[config.mk]
export PLATFORM = ihp-sg13g2
export DESIGN_NAME = ring_mul_seq
export DESIGN_NICKNAME = d
export VERILOG_FILES = /design/src/rtl/ring_mul_seq_pkg.sv /design/src/rtl/ring_mul_dp.sv /design/src/rtl/ring_mul_seq.sv
export SDC_FILE = /design/constraint.sdc
export NUM_CORES = 1
export LEC_CHECK = 0
export ABC_AREA = 0
export BUFFER_PORTS_ARGS = -buffer_cell sg13g2_buf_2
export CAP_MARGIN = 20
export CORE_MARGIN = 20
export CORE_UTILIZATION = 29
export CTS_CLUSTER_DIAMETER = 50
export CTS_CLUSTER_SIZE = 6
export DETAILED_ROUTE_END_ITERATION = 6
export REMOVE_ABC_BUFFERS = 1
export SLEW_MARGIN = 20
export SYNTH_ARGS = -nofsm -noshare
export SYNTH_HDL_FRONTEND = slang
export SYNTH_SLANG_ARGS = --single-unit
[constraint.sdc]
create_clock -name clk -period 1.4 [get_ports clk]
set_input_delay 0.28 -clock clk [delete_from_list [all_inputs] [get_ports clk]]
set_output_delay 0.28 -clock clk [all_outputs]
set_load 0.005 [all_outputs]
[src/rtl/ring_mul_seq_pkg.sv]
// Shared constants for the ring-timed sequential multiplier: operand widths,
// one-hot ring phases and the controller state encoding.
package ring_mul_seq_pkg;

   localparam int unsigned OPW = 4;
   localparam int unsigned PW  = 8;

   localparam logic [5:0] T0 = 6'b000001;
   localparam logic [5:0] T1 = 6'b000010;
   localparam logic [5:0] T2 = 6'b000100;
   localparam logic [5:0] T3 = 6'b001000;
   localparam logic [5:0] T4 = 6'b010000;
   localparam logic [5:0] T5 = 6'b100000;

   typedef enum logic [1:0] {
      IDLE  = 2'd0,
      RUN   = 2'd1,
      DONE  = 2'd2,
      FAULT = 2'd3
   } state_t;

   // The phase the ring must present on the cycle after phase p.
   function automatic logic [5:0] next_phase(input logic [5:0] p);
      return {p[4:0], p[5]};
   endfunction

endpackage

[src/rtl/ring_mul_dp.sv]
// Shift-add datapath: operand latches, accumulator, shifting multiplicand and
// multiplier, and the product register written on the final phase.
module ring_mul_dp
   import ring_mul_seq_pkg::*;
(
   input  logic          clk,
   input  logic          rstb,
   input  logic          load,
   input  logic          step_en,
   input  logic [5:0]    phase,
   input  logic [OPW-1:0] a,
   input  logic [OPW-1:0] b,
   output logic [PW-1:0] product
);

   logic [OPW-1:0] a_lat, b_lat;
   logic [OPW-1:0] mplier;
   logic [PW-1:0]  mcand;
   logic [PW-1:0]  acc;
   logic [PW-1:0]  acc_step;

   always_comb begin
      acc_step = acc;
      if (mplier[0]) acc_step = acc + mcand;
   end

   always_ff @(posedge clk or negedge rstb) begin
      if (!rstb) begin
         a_lat   <= '0;
         b_lat   <= '0;
         mplier  <= '0;
         mcand   <= '0;
         acc     <= '0;
         product <= '0;
      end else begin
         if (load) begin
            a_lat <= a;
            b_lat <= b;
         end
         if (step_en) begin
            case (phase)
               T0: begin
                  acc    <= '0;
                  mcand  <= {{(PW-OPW){1'b0}}, a_lat};
                  mplier <= b_lat;
               end
               T1, T2, T3, T4: begin
                  acc    <= acc_step;
                  mcand  <= mcand << 1;
                  mplier <= mplier >> 1;
               end
               T5: product <= acc_step;
               default: ;
            endcase
         end
      end
   end

endmodule

[src/rtl/ring_mul_seq.sv]
// Sequential 4x4 multiplier paced by an external six-phase one-hot ring;
// the controller checks the ring phase every RUN cycle and faults on error.
module ring_mul_seq
   import ring_mul_seq_pkg::*;
(
   input  logic          clk,
   input  logic          rstb,
   input  logic          start,
   input  logic [OPW-1:0] a,
   input  logic [OPW-1:0] b,
   input  logic [5:0]    timing,
   output logic          cnt_en,
   output logic          busy,
   output logic          done,
   output logic [PW-1:0] product,
   output logic          err
);

   state_t     state, state_nx;
   logic [5:0] exp_phase;
   logic       phase_ok;
   logic       load;
   logic       step_en;

   // Matching the expected phase exactly covers both the one-hot and successor checks.
   assign phase_ok = (timing == exp_phase);
   assign load     = (state == IDLE) && start && (timing == T0);
   assign step_en  = (state == RUN) && phase_ok;

   always_ff @(posedge clk or negedge rstb) begin
      if (!rstb) state <= IDLE;
      else       state <= state_nx;
   end

   always_ff @(posedge clk or negedge rstb) begin
      if (!rstb)            exp_phase <= T0;
      else if (step_en)     exp_phase <= next_phase(exp_phase);
      else if (state != RUN) exp_phase <= T0;
   end

   always_comb begin
      state_nx = state;
      case (state)
         IDLE: if (start) state_nx = (timing == T0) ? RUN : FAULT;
         RUN: begin
            if (!phase_ok)        state_nx = FAULT;
            else if (timing == T5) state_nx = DONE;
         end
         DONE:    state_nx = IDLE;
         FAULT:   state_nx = FAULT;
         default: state_nx = IDLE;
      endcase
   end

   always_comb begin
      cnt_en = 1'b0;
      busy   = 1'b0;
      done   = 1'b0;
      err    = 1'b0;
      case (state)
         RUN: begin
            cnt_en = 1'b1;
            busy   = 1'b1;
         end
         DONE:  done = 1'b1;
         FAULT: err  = 1'b1;
         default: ;
      endcase
   end

   ring_mul_dp u_dp (
      .clk     (clk),
      .rstb    (rstb),
      .load    (load),
      .step_en (step_en),
      .phase   (timing),
      .a       (a),
      .b       (b),
      .product (product)
   );

endmodule

### Word-level counts from Yosys, hierarchy flattened

Index checks and enable logic that the tools add are counted.

| storage, ports and cells | value |
|---|---|
| register bits | 44 |
| input port bits | 17 |
| output and inout port bits | 12 |
| logic and storage cells | 46 |

| cells by class | value |
|---|---|
| $add $sub $neg | 1 |
| eq/ne operators | 13 |
| muxes and demuxes | 14 |
| reduce and logical (&&, ||, !) cells | 10 |

Operators by type and width:

| kind | count |
|---|---|
| one-hot mux 8 bit (2 select lines) | 2 |
| 2-to-1 mux 6 bit | 2 |
| adder 8 bit | 1 |
| 2-to-1 mux 2 bit | 4 |
| 2-to-1 mux 8 bit | 1 |
| one-hot mux 2 bit (4 select lines) | 1 |
| one-hot mux 4 bit (2 select lines) | 1 |
| == test 6 x 1 -> 1 bit (second input constant) | 1 |
| == test 6 x 2 -> 1 bit (second input constant) | 1 |
| == test 6 x 3 -> 1 bit (second input constant) | 1 |
| == test 6 x 4 -> 1 bit (second input constant) | 1 |
| == test 6 x 5 -> 1 bit (second input constant) | 1 |
| == test 6 bit | 1 |
| == test 6 bit (second input constant) | 1 |
| AND reduction 2 bit | 3 |
| == test 2 bit (second input constant) | 2 |
| nonzero test 2 bit | 2 |
| OR reduction 4 bit | 1 |
| logical AND 1 bit | 3 |
| 2-to-1 mux 1 bit | 3 |
| != test 3 x 2 -> 1 bit (second input constant) | 1 |
| == test 2 x 1 -> 1 bit (second input constant) | 1 |
| zero test 2 bit | 1 |
| != test 2 x 1 -> 1 bit (second input constant) | 1 |
| != test 2 bit (second input constant) | 1 |

### Longest topological paths before layout

Gate-level depths: netlist (run 1).

| depth | value |
|---|---|
| depth in word-level cells | 4 |
| mapped depth | 9 |
| mapped depth without buffers | 7 |

### Cells and area by module

A second synthesis (run 1) with hierarchy kept.

| unflattened totals | value |
|---|---|
| cell total of the unflattened synthesis | 254 |
| area, all modules | 4410.7 µm² |

By module, submodules not included:

| module | instances | cells each | area each (µm²) | sequential area each (µm²) |
|---|---|---|---|---|
| ring_mul_dp | 1 | 206 | 3567.0 | 1763.6 |
| ring_mul_seq | 1 | 48 | 843.7 | 391.9 |

### Worst setup path before layout (run 1)

Ideal clock, no wire load.

| path | value |
|---|---|
| path kind | input to register |
| from | in timing[5] |
| to | reg u_dp.product[3] |
| library setup time | 0.121 ns |
| arrival time | 1.166 ns |
| data required time | 1.279 ns |
| slack | 0.113 ns |
| cell stages on the path | 8 |
| path buffers | 2 |
| cells stage by stage | xor2_1 > nor4_2 > nand3_1 > buf_4 > nor3_2 > buf_8 > nor2_1 > a21oi_2 |

| on the way | value |
|---|---|
| word-level cells in the longest chain between the ends | 3 |
| elaborated cells between the ends (all ways) | 4 |
| classes of those cells | eq/ne: 2; reduce/logical: 2 |

RTL lines:

| element | line | RTL |
|---|---|---|
| start, declared | ring_mul_seq.sv:11 | `input logic [5:0] timing,` |
| == test 6 bit | ring_mul_seq.sv:26 | `assign phase_ok = (timing == exp_phase);` |
| logical AND 1 bit | ring_mul_seq.sv:28 | `assign step_en = (state == RUN) && phase_ok;` |
| AND reduction 2 bit (no line) * | -- |  |
| end signal, assigned | ring_mul_dp.sv:52 | `T5: product <= acc_step;` |
| end, declared | ring_mul_dp.sv:13 | `output logic [PW-1:0] product` |

Every way passes the cells marked *; elsewhere a longest branch is shown, timed or not.
A chain may end at the register's enable or synchronous reset.

### Worst setup path in the final report (run 1)

| path | value |
|---|---|
| from | reg u_dp.acc[0] |
| to | reg u_dp.acc[4] |

| on the way | value |
|---|---|
| word-level cells in the longest chain between the ends | 3 |

RTL lines:

| element | line | RTL |
|---|---|---|
| start, declared | ring_mul_dp.sv:19 | `logic [PW-1:0] acc;` |
| start signal, assigned | ring_mul_dp.sv:48 | `acc <= acc_step;` |
| adder 8 bit | ring_mul_dp.sv:24 | `if (mplier[0]) acc_step = acc + mcand;` |
| 2-to-1 mux 8 bit | ring_mul_dp.sv:24 |  |
| one-hot mux 8 bit (2 select lines) | ring_mul_dp.sv:41 | `case (phase)` |

Every way passes these cells.

==> results.yml, run 1 <==
synthesis:
  synth_cell_type_count: 30
  synth_top_flop_cell: "sg13g2_dfrbpq_1"
  area_fraction_of_the_dominant_cell_type_after_synthesis_pct: 48.7
  yosys_warnings: 1
  seq_area_frac_synth_pct: 48.7
  synth_area_leaders: "sg13g2_dfrbpq_1 (49%), sg13g2_mux2_1 (7.4%), sg13g2_a22oi_1 (5.4%), sg13g2_nor2_1 (3.3%), sg13g2_xnor2_1 (3.3%)"
  synth.avg_cell_area_um2: 17.0
  synth.top_cells.by_count: "sg13g2_dfrbpq_1 (44), sg13g2_inv_1 (23), sg13g2_a22oi_1 (22)"
  postSynthCellCount: 260
  synth_largest_area_cell: "sg13g2_dfrbpq_1"
  mappedNetlistArea_um2: 4430
  yosysMostFrequentCell: "sg13g2_dfrbpq_1"
  ys_seq_elements: 44
setup_path:
  worst-setup-path-type: "register to register"
  critical-path-max-stage-delay_ps: 230
  path_depth: 7
  crit_path_start_kind: "register"
  path_delay_family: "compound AO/OA/AOI/OAI gates"
  required_time_worst_endpoint_ps: 1510
  crit_path_cell_trace: "a21o_1 -> a221oi_1 -> nor2_1 -> a21oi_1 -> mux2_1 -> mux2_1 -> a21o_1"
  worstReg2RegStart: "u_dp.acc[0]"
  r2r_cells: 7
  crit_start: "u_dp.acc[0]"
  cpMaxStageDelayCell: "sg13g2_a221oi_1"
  crit_buf_inv: 0
  endpoint_kind: "register"
  critical_path_arrival_ps: 1460
  worst-path-max-fanout: 3
pwr:
  power.share.combinational_pct: 5.2
  netSwitchingPower_uw: 352
  power_switching_share_pct: 15.1
  internal-power_mw: 1.98
  clock_power_share_pct: 22.4
  cellLeakagePower_nw: 598
  power.total_mw: 2.33
  vdd_ir_drop_max_mv: 8.17
  pd_cells_nw_per_um2: 442
  share_seq_of_total_power_pct: 72.3
sta:
  post-route-period-util_pct: 96.3
  tightest_slew_ps: 243
  timing.hold.ws_ps: 240
  totalNegativeSetupSlack_ps: 0
  rsz0062_at_grt: "yes"
  worst_slack_ps: 51.7
  report.final.hold_viol_count: 0
  worst_clock_skew_ps: 7.84
  timing.max_slew.rel_slack_pct: 90.3
  final-max-slew-violation-count: 0
  fanout_violations: 0
  clock.fmax_mhz: 742
  setup_viol: 0
  period_minus_ws_final_ps: 1350
clock_network:
  cts_inserted_buffers: 9
  cts-root-to-sink-buffers: 2
  clk_latency_ps: 230
  cts.htree.levels: 3
  count_of_hold_fix_buffers_inserted_at_cts: 0
  clk_pin_slew_ps: 50
  cts.sinks: 44
  tritoncts_clock_tree: "done"
  clock-root-buffer: "sg13g2_buf_4"
cells_and_area:
  share_of_final_layout_standard_cells_stronger_than_drive_strength_1_pct: 18.2
  fin_area_um2: 5270
  final_util_pct: 36.5
  syn_to_final_growth_pct: 19.1
  n_antenna_cell: 0
  nets: 366
  final-seq-area_um2: 2160
  multiInputGateArea_um2: 2020
  layoutNonFillerInstCount: 351
  number_of_filler_instances_in_the_final_layout: 940
placement:
  gpl.final_weighted_congestion: 0.508
  placement.cell_area_um2: 4990
  port-buffer-count: 28
  post-dp-hpwl_um: 6230
  placed_insts: 327
  dpl_worst_slack_ps: -93.1
drt:
  remaining_drc_errors: 0
  wl_um: 8030
  routed_wire_length_per_instance_um: 22.9
  final_antenna_net_count: 0
  drt_iter0_drc: 57
  routed_via_density: 5.91
  drtPass1Iterations: 4
  routed-via-count: 2074
status:
  outcome: "completed"
die:
  initial_core_util_pct: 30.6
  rows: 31
  fp.dieArea_um2: 26800
  floorplan.die.width_um: 164
  num_io_pins: 29
  tap_cells: 0
  die-height_um: 164
  core-area_um2: 14500
global_routing:
  grt_overflow_total: 0
  grt_first_pass_wirelength_um: 12700
  grt_max_degree: 9
  grt_pass1_vias: 2141
  initial_antenna_violation_count: 0
  global_route.usage.total_pct: 4.22
worst_hold_path:
  hold_path_startpoint: "b[2]"
  worst_hold_path.num_cells: 2
  timing.hold.worst.class: "input port to register"
run:
  max_cap_violations: 0
[layout make-up]
type / count / share of cell area, %
Sequential cell: 44 / 41.0
Timing Repair Buffer: 90 / 15.5
Inverter: 23 / 2.37
Clock buffer: 9 / 2.48
Multi-Input combinational cell: 181 / 38.3
Clock inverter: 4 / 0.413
[what timing repair did]
| item | CTS | global route |
|---|---|---|
| hold endpoints to repair | 0 | 0 |
| setup buffers | 0 | 11 |
| setup endpoints to repair | 0 | 12 |
| gates resized for setup | 0 | 9 |
[registers in the layout (all words and copies together) (netlist names)]
register,count
u_dp.mplier,4
state,2
u_dp.product,8
u_dp.mcand,8
exp_phase,6
u_dp.a_lat,4
u_dp.b_lat,4
u_dp.acc,8
[layer usage]
layer   up-vias  wire length [µm]  track usage (%)
Metal4        0               239                0
Metal5        -                 0                0
Metal1     1116                 -                -
Metal2      916              4120             9.91
Metal3       42              3670             7.25
[power groups by stage]
| stage | clock [mW] | combinational, mW | sequential [mW] |
|---|---|---|---|
| 2_1_floorplan | 0 | 0.0482 | 1.71 |
| 3_3_place_gp | 0 | 0.118 | 1.71 |
| 3_5_place_dp | 0 | 0.120 | 1.71 |
| 4_1_cts | 0.543 | 0.121 | 1.69 |
| 5_1_grt | 0.590 | 0.135 | 1.69 |
| 6_report | 0.524 | 0.122 | 1.69 |
[logic make-up after synthesis]
kind of cell	synth area share (%)
muxes	7.38
xor gates and xnor gates	6.23
and+or+nand+nor	18.1
DFF	48.7
AOI/OAI and AO/OA	13.8
buffers and inverters	5.78
[path summary, 6_finish.rpt]
check	end	slack (ps)
setup / recovery	u_dp.acc[4]	50
hold / removal	u_dp.b_lat[2]	240
setup reg to reg	u_dp.acc[4]	50
hold reg to reg	u_dp.mplier[1]	310
max in group asynchronous	u_dp.mcand[5]	710
min in group asynchronous	state[1]	290
[cells in the final DEF (no fill, tap or decap), drive strengths merged]
master,synthesis,layout
buf,12,99
dfrbpq,44,44
inv,23,27
a22oi,22,22
nor2,22,22
mux2,18,18
nand2,15,15
a21oi,15,15
o21ai,14,14
and2,10,10
xnor2,10,10
xor2,9,9
or2,8,8
nand2b,5,5
nand3,5,5
nand4,5,5
a21o,5,5
nor3,4,4
or3,3,3
or4,3,3
and3,3,3
nand3b,2,2
a221oi,2,2
nor4,1,1
(Power assumes the default switching activity.)
==> inputs of run 2 (changes only) <==
--- a/config.mk
+++ b/config.mk
@@ -6,10 +6,12 @@
 export NUM_CORES = 1
 export LEC_CHECK = 0
 export ABC_AREA = 0
+export ABC_CLOCK_PERIOD_IN_PS = 1400
 export BUFFER_PORTS_ARGS = -buffer_cell sg13g2_buf_2
 export CAP_MARGIN = 20
 export CORE_MARGIN = 20
 export CORE_UTILIZATION = 29
+export CTS_BUF_LIST = sg13g2_buf_2
 export CTS_CLUSTER_DIAMETER = 50
 export CTS_CLUSTER_SIZE = 6
 export DETAILED_ROUTE_END_ITERATION = 6
==> run 2 against run 1 <==
  * Combinational power about the same
  * Worst hold slack worse by 34 ps
  * Clock-buffer cell count unchanged
  * Global-route usage about the same
  * Fmax down 0.24%
  * Clock power down 23%
  * Sequential share of layout area up 0.46 points
  * Cell count down 0.28%
  * Routed wire length down 0.34%
  * Non-clock buffer count down 1
  * Sequential power about the same
==> results.yml, run 2 (synthesized netlist as in run 1, its figures left out) <==
placement:
  port-buffer-count: 28
  gpl.final_weighted_congestion: 0.508
  post-dp-hpwl_um: 6230
  placement.cell_area_um2: 4990
sta:
  rsz0062_at_grt: "yes"
  timing.hold.ws_ps: 206
  worst_clock_skew_ps: 14.5
  tightest_slew_ps: 236
  report.final.hold_viol_count: 0
  setup_viol: 0
  final-max-slew-violation-count: 0
  post-route-period-util_pct: 96.5
  period_minus_ws_final_ps: 1350
  totalNegativeSetupSlack_ps: 0
  timing.max_slew.rel_slack_pct: 90.6
  clock.fmax_mhz: 740
  fanout_violations: 0
pwr:
  internal-power_mw: 1.86
  power_switching_share_pct: 15.5
  power.total_mw: 2.20
  netSwitchingPower_uw: 342
  vdd_ir_drop_max_mv: 8.13
  cellLeakagePower_nw: 600
  pd_cells_nw_per_um2: 422
  share_seq_of_total_power_pct: 76.1
  clock_power_share_pct: 18.4
  power.share.combinational_pct: 5.5
global_routing:
  grt_first_pass_wirelength_um: 12700
  grt_overflow_total: 0
  initial_antenna_violation_count: 0
  global_route.usage.total_pct: 4.19
  grt_pass1_vias: 2133
  grt_max_degree: 9
setup_path:
  critPathCapture: "u_dp.acc[4]"
  crit_path_start_kind: "register"
  crit_buf_inv: 0
  cpMaxStageDelayCell: "sg13g2_a221oi_1"
  critical-path-max-stage-delay_ps: 230
  worst-setup-path-type: "register to register"
  path_depth: 7
  r2r-end: "u_dp.acc[4]"
  r2r_cells: 7
  critical_path_arrival_ps: 1490
  required_time_worst_endpoint_ps: 1540
  crit_path_cell_trace: "a21o_1 -> a221oi_1 -> nor2_1 -> a21oi_1 -> mux2_1 -> mux2_1 -> a21o_1"
  endpoint_kind: "register"
  path_delay_family: "compound AO/OA/AOI/OAI gates"
  worst-path-max-fanout: 3
  setup.reg_to_reg.worst_slack_ps: 50
  crit_start: "u_dp.acc[0]"
  worstReg2RegStart: "u_dp.acc[0]"
cells_and_area:
  fin_area_um2: 5220
  final_util_pct: 36.1
  reg.largest.list: "u_dp.acc: 8 flops, u_dp.mcand: 8 flops, u_dp.product: 8 flops"
  final_common_cell: "sg13g2_buf_1"
  nets: 365
  most-common-layout-cells: "sg13g2_buf_1 (47), sg13g2_buf_2 (43), sg13g2_dfrbpq_1 (40), sg13g2_inv_1 (27), sg13g2_a22oi_1 (22)"
  n_antenna_cell: 0
  syn_to_final_growth_pct: 17.9
  share_of_final_layout_standard_cells_stronger_than_drive_strength_1_pct: 18.6
worst_hold_path:
  timing.hold.worst.class: "input port to register"
die:
  rows: 31
  fp.dieArea_um2: 26800
  tap_cells: 0
  num_io_pins: 29
  core-area_um2: 14500
  initial_core_util_pct: 30.6
  die-height_um: 164
  floorplan.die.width_um: 164
drt:
  final_antenna_net_count: 0
  routed_wire_length_per_instance_um: 22.9
  routed_via_density: 5.93
  remaining_drc_errors: 0
  wl_um: 8000
  drtPass1Iterations: 4
  drt_iter0_drc: 97
  routed-via-count: 2077
status:
  outcome: "completed"
clock_network:
  cts-root-to-sink-buffers: 2
  clk_pin_slew_ps: 70
  cts.sinks: 44
  count_of_hold_fix_buffers_inserted_at_cts: 0
  clk_latency_ps: 260
  cts.htree.levels: 3
  clock-root-buffer: "sg13g2_buf_2"
  tritoncts_clock_tree: "done"
  cts_inserted_buffers: 9
run:
  max_cap_violations: 0
[run 2: changes by cell type in the layout (fill, tap and decap cells not counted), sizes merged]
cell / change
buf: -1
[run 2: power by group through the flow]
| stage | logic (mW) | clock network, mW | registers [mW] |
|---|---|---|---|
| final | 0.121 | 0.405 | 1.68 |
| after global placement | 0.118 | 0 | 1.71 |
| after detailed placement | 0.120 | 0 | 1.71 |
| after CTS | 0.121 | 0.422 | 1.68 |
| after floorplan | 0.0482 | 0 | 1.71 |
| after global routing | 0.135 | 0.468 | 1.67 |
[run 2: repair_timing]
item / 4_1_cts / 5_1_grt
endpoints found under the setup margin: 0 / 14
setup buffers: 0 / 10
gates resized for setup: 0 / 10
hold endpoints to repair: 0 / 0
[run 2: how the worst min path moves through the flow]
stage | depth (start not counted) | from | endpoint
final | 2 | a[1] | u_dp.a_lat[1]
after global routing | 2 | a[1] | u_dp.a_lat[1]
after CTS | 2 | a[1] | u_dp.a_lat[1]
after detailed placement | 2 | u_dp.mplier[1] | u_dp.mplier[1]
after global placement | 2 | u_dp.mplier[2] | u_dp.mplier[2]
after floorplan | 2 | u_dp.mplier[1] | u_dp.mplier[1]
[run 2: stage by stage]
step / std cells / worst slack [ps]
floorplan: 248 / -325
global placement: 327 / -49.8
detailed placement: 327 / -93.1
CTS: 340 / 27.6
global route: 350 / -41.0
finish: 350 / 48.5
[run 2: cell type report]
type	count	area [µm²]
Inverter	23	125
Sequential cell	44	2160
Fill cell	942	9240
Clock buffer	9	81.6
Multi-Input combinational cell	181	2020
Timing Repair Buffer	89	811
Clock inverter	4	21.8
[run 2: layer usage]
metal	wire length [µm]	up-vias	track usage (%)	part of all wire [%]
Metal2	4050	929	10.1	51
Metal3	3680	36	7.01	46
Metal5	0	-	0	0
Metal1	-	1112	-	-
Metal4	265	0	0	3.3
[run 2: worst register-to-register path, stage by stage (launching register included)]
cell	delay (ps)
sg13g2_dfrbpq_1	210
sg13g2_a21o_1	140
sg13g2_a221oi_1	230
sg13g2_nor2_1	90
sg13g2_a21oi_1	100
sg13g2_mux2_1	210
sg13g2_mux2_1	160
sg13g2_a21o_1	110
==> inputs of run 3 (changes only) <==
--- a/config.mk
+++ b/config.mk
@@ -6,7 +6,7 @@
 export NUM_CORES = 1
 export LEC_CHECK = 0
 export ABC_AREA = 0
-export ABC_CLOCK_PERIOD_IN_PS = 1400
+export ABC_CLOCK_PERIOD_IN_PS = 1700
 export BUFFER_PORTS_ARGS = -buffer_cell sg13g2_buf_2
 export CAP_MARGIN = 20
 export CORE_MARGIN = 20
@@ -15,6 +15,7 @@
 export CTS_CLUSTER_DIAMETER = 50
 export CTS_CLUSTER_SIZE = 6
 export DETAILED_ROUTE_END_ITERATION = 6
+export GPL_ROUTABILITY_DRIVEN = 0
 export REMOVE_ABC_BUFFERS = 1
 export SLEW_MARGIN = 20
 export SYNTH_ARGS = -nofsm -noshare
==> constraint.sdc (replaced) <==
create_clock -name clk -period 1.7 [get_ports clk]
set_input_delay 0.34 -clock clk [delete_from_list [all_inputs] [get_ports clk]]
set_output_delay 0.34 -clock clk [all_outputs]
set_load 0.005 [all_outputs]
==> run 3 against run 2 <==
  * Combinational power is 25% lower
  * Critical path depth stayed put
  * Clock-buffer cell count stayed put
  * First-iteration DRC count is 11% higher
  * Global-route usage is 0.078 points lower
  * Sequential cell count stayed put
  * Worst setup slack better by 220 ps
  * Clock power is 16% lower
  * Sequential power is 18% lower
  * Largest cell class unchanged
==> results.yml, run 3 (synthesized netlist as in run 1, its figures left out) <==
cells_and_area:
  n_antenna_cell: 0
  reg.largest.list: "u_dp.acc: 8 flops, u_dp.mcand: 8 flops, u_dp.product: 8 flops"
  share_of_final_layout_standard_cells_stronger_than_drive_strength_1_pct: 15.6
  layoutNonFillerInstCount: 314
  syn_to_final_growth_pct: 9.71
  nets: 329
  fin_area_um2: 4860
  final_common_cell: "sg13g2_dfrbpq_1"
  most-common-layout-cells: "sg13g2_dfrbpq_1 (44), sg13g2_buf_2 (40), sg13g2_inv_1 (27), sg13g2_a22oi_1 (22), sg13g2_buf_1 (21)"
clock_network:
  clock-root-buffer: "sg13g2_buf_2"
  cts.sinks: 44
  cts_inserted_buffers: 9
  cts-root-to-sink-buffers: 2
  count_of_hold_fix_buffers_inserted_at_cts: 0
  cts-resized-gates: 0
  cts_setup_buffers: 0
  tritoncts_clock_tree: "done"
  clk_pin_slew_ps: 70
  cts.htree.levels: 3
  clk_latency_ps: 270
drt:
  remaining_drc_errors: 0
  final_antenna_net_count: 0
  routed_via_density: 6.07
  drt_iter0_drc: 108
  routed_wire_length_per_instance_um: 24.2
  wl_um: 7590
  routed-via-count: 1906
  drtPass1Iterations: 4
setup_path:
  required_time_worst_endpoint_ps: 1850
  r2r_cells: 7
  endpoint_kind: "register"
  crit_path_start_kind: "register"
  r2r-end: "u_dp.acc[4]"
  worst-setup-path-type: "register to register"
  setup.reg_to_reg.worst_slack_ps: 270
  worst-path-max-fanout: 7
  critical_path_arrival_ps: 1580
  worstReg2RegStart: "u_dp.acc[0]"
global_routing:
  grt_max_degree: 9
  initial_antenna_violation_count: 0
  grt_pass1_vias: 2015
  global_route.usage.total_pct: 4.11
  grt_first_pass_wirelength_um: 12300
  grt_overflow_total: 0
die:
  die-height_um: 164
  initial_core_util_pct: 30.6
  tap_cells: 0
  floorplan.die.width_um: 164
  fp.dieArea_um2: 26800
  num_io_pins: 29
  core-area_um2: 14500
  rows: 31
placement:
  placement.cell_area_um2: 4750
  port-buffer-count: 28
  post-dp-hpwl_um: 5900
  placed_insts: 301
  dpl_worst_slack_ps: 29.5
sta:
  worst_slack_ps: 272
  final-max-slew-violation-count: 0
  totalNegativeSetupSlack_ps: 0
  tightest_slew_ps: 246
  period_minus_ws_final_ps: 1430
  worst_clock_skew_ps: 14.8
  post-route-period-util_pct: 84.0
  fanout_violations: 0
  clock.fmax_mhz: 700
  setup_viol: 0
  timing.max_slew.rel_slack_pct: 90.2
  rsz0062_at_grt: "no"
  report.final.hold_viol_count: 0
worst_hold_path:
  timing.hold.worst.class: "input port to register"
  worst_hold_path.num_cells: 2
  whs_endpoint: "u_dp.a_lat[2]"
  hold_path_startpoint: "a[2]"
run:
  max_cap_violations: 0
pwr:
  pd_cells_nw_per_um2: 373
  cellLeakagePower_nw: 615
  vdd_ir_drop_max_mv: 3.54
status:
  outcome: "completed"
## run 3: changes by cell type in the layout (fill, tap and decap cells not counted), sizes merged
| cell | delta |
|---|---|
| buf | -36 |
## run 3: worst max-delay path by stage
stage                            start              end  depth (start not counted)
after floorplan              timing[5]  u_dp.product[6]                          5
after global routing      exp_phase[0]      u_dp.acc[3]                          8
final                      u_dp.acc[0]      u_dp.acc[4]                          7
after detailed placement     timing[5]      u_dp.acc[3]                          9
after global placement       timing[5]      u_dp.acc[4]                          9
after CTS                 exp_phase[0]      u_dp.acc[3]                          8
## run 3: power breakdown
part           total (mW)  switching (mW)  internal [mW]
combinational      0.0910          0.0508         0.0401
sequential           1.38         0.00639           1.37
clock               0.341           0.229          0.112
total                1.81           0.286           1.53
## run 3: per-layer routing
layer / vias to the layer above / wire length (µm) / global-route usage [%]
Metal5: - / 0 / 0
Metal4: 0 / 112 / 0
Metal3: 17 / 3600 / 7.25
Metal2: 852 / 3880 / 9.43
Metal1: 1037 / - / -
## run 3: layout make-up
class / instances / area (µm²)
Sequential cell: 44 / 2160
Clock inverter: 4 / 21.8
Clock buffer: 9 / 81.6
Multi-Input combinational cell: 181 / 2020
Fill cell: 967 / 9600
Inverter: 23 / 125
Timing Repair Buffer: 53 / 457
## run 3: through the flow
step	power, mW	util, %	hold WS, ps
final	1.81	33.6	261
after global routing	1.87	33.6	215
after CTS	1.83	33.6	240
after detailed placement	1.50	32.9	293
after global placement	1.50	32.9	287
after floorplan	1.45	-	276
## run 3: critical path: stages, from the launching register on
cell and delay (ps):
sg13g2_dfrbpq_1 250, sg13g2_a21o_1 160, sg13g2_a221oi_1 210, sg13g2_nor2_1 130
sg13g2_a21oi_1 120, sg13g2_mux2_1 200, sg13g2_mux2_1 140, sg13g2_a21o_1 100
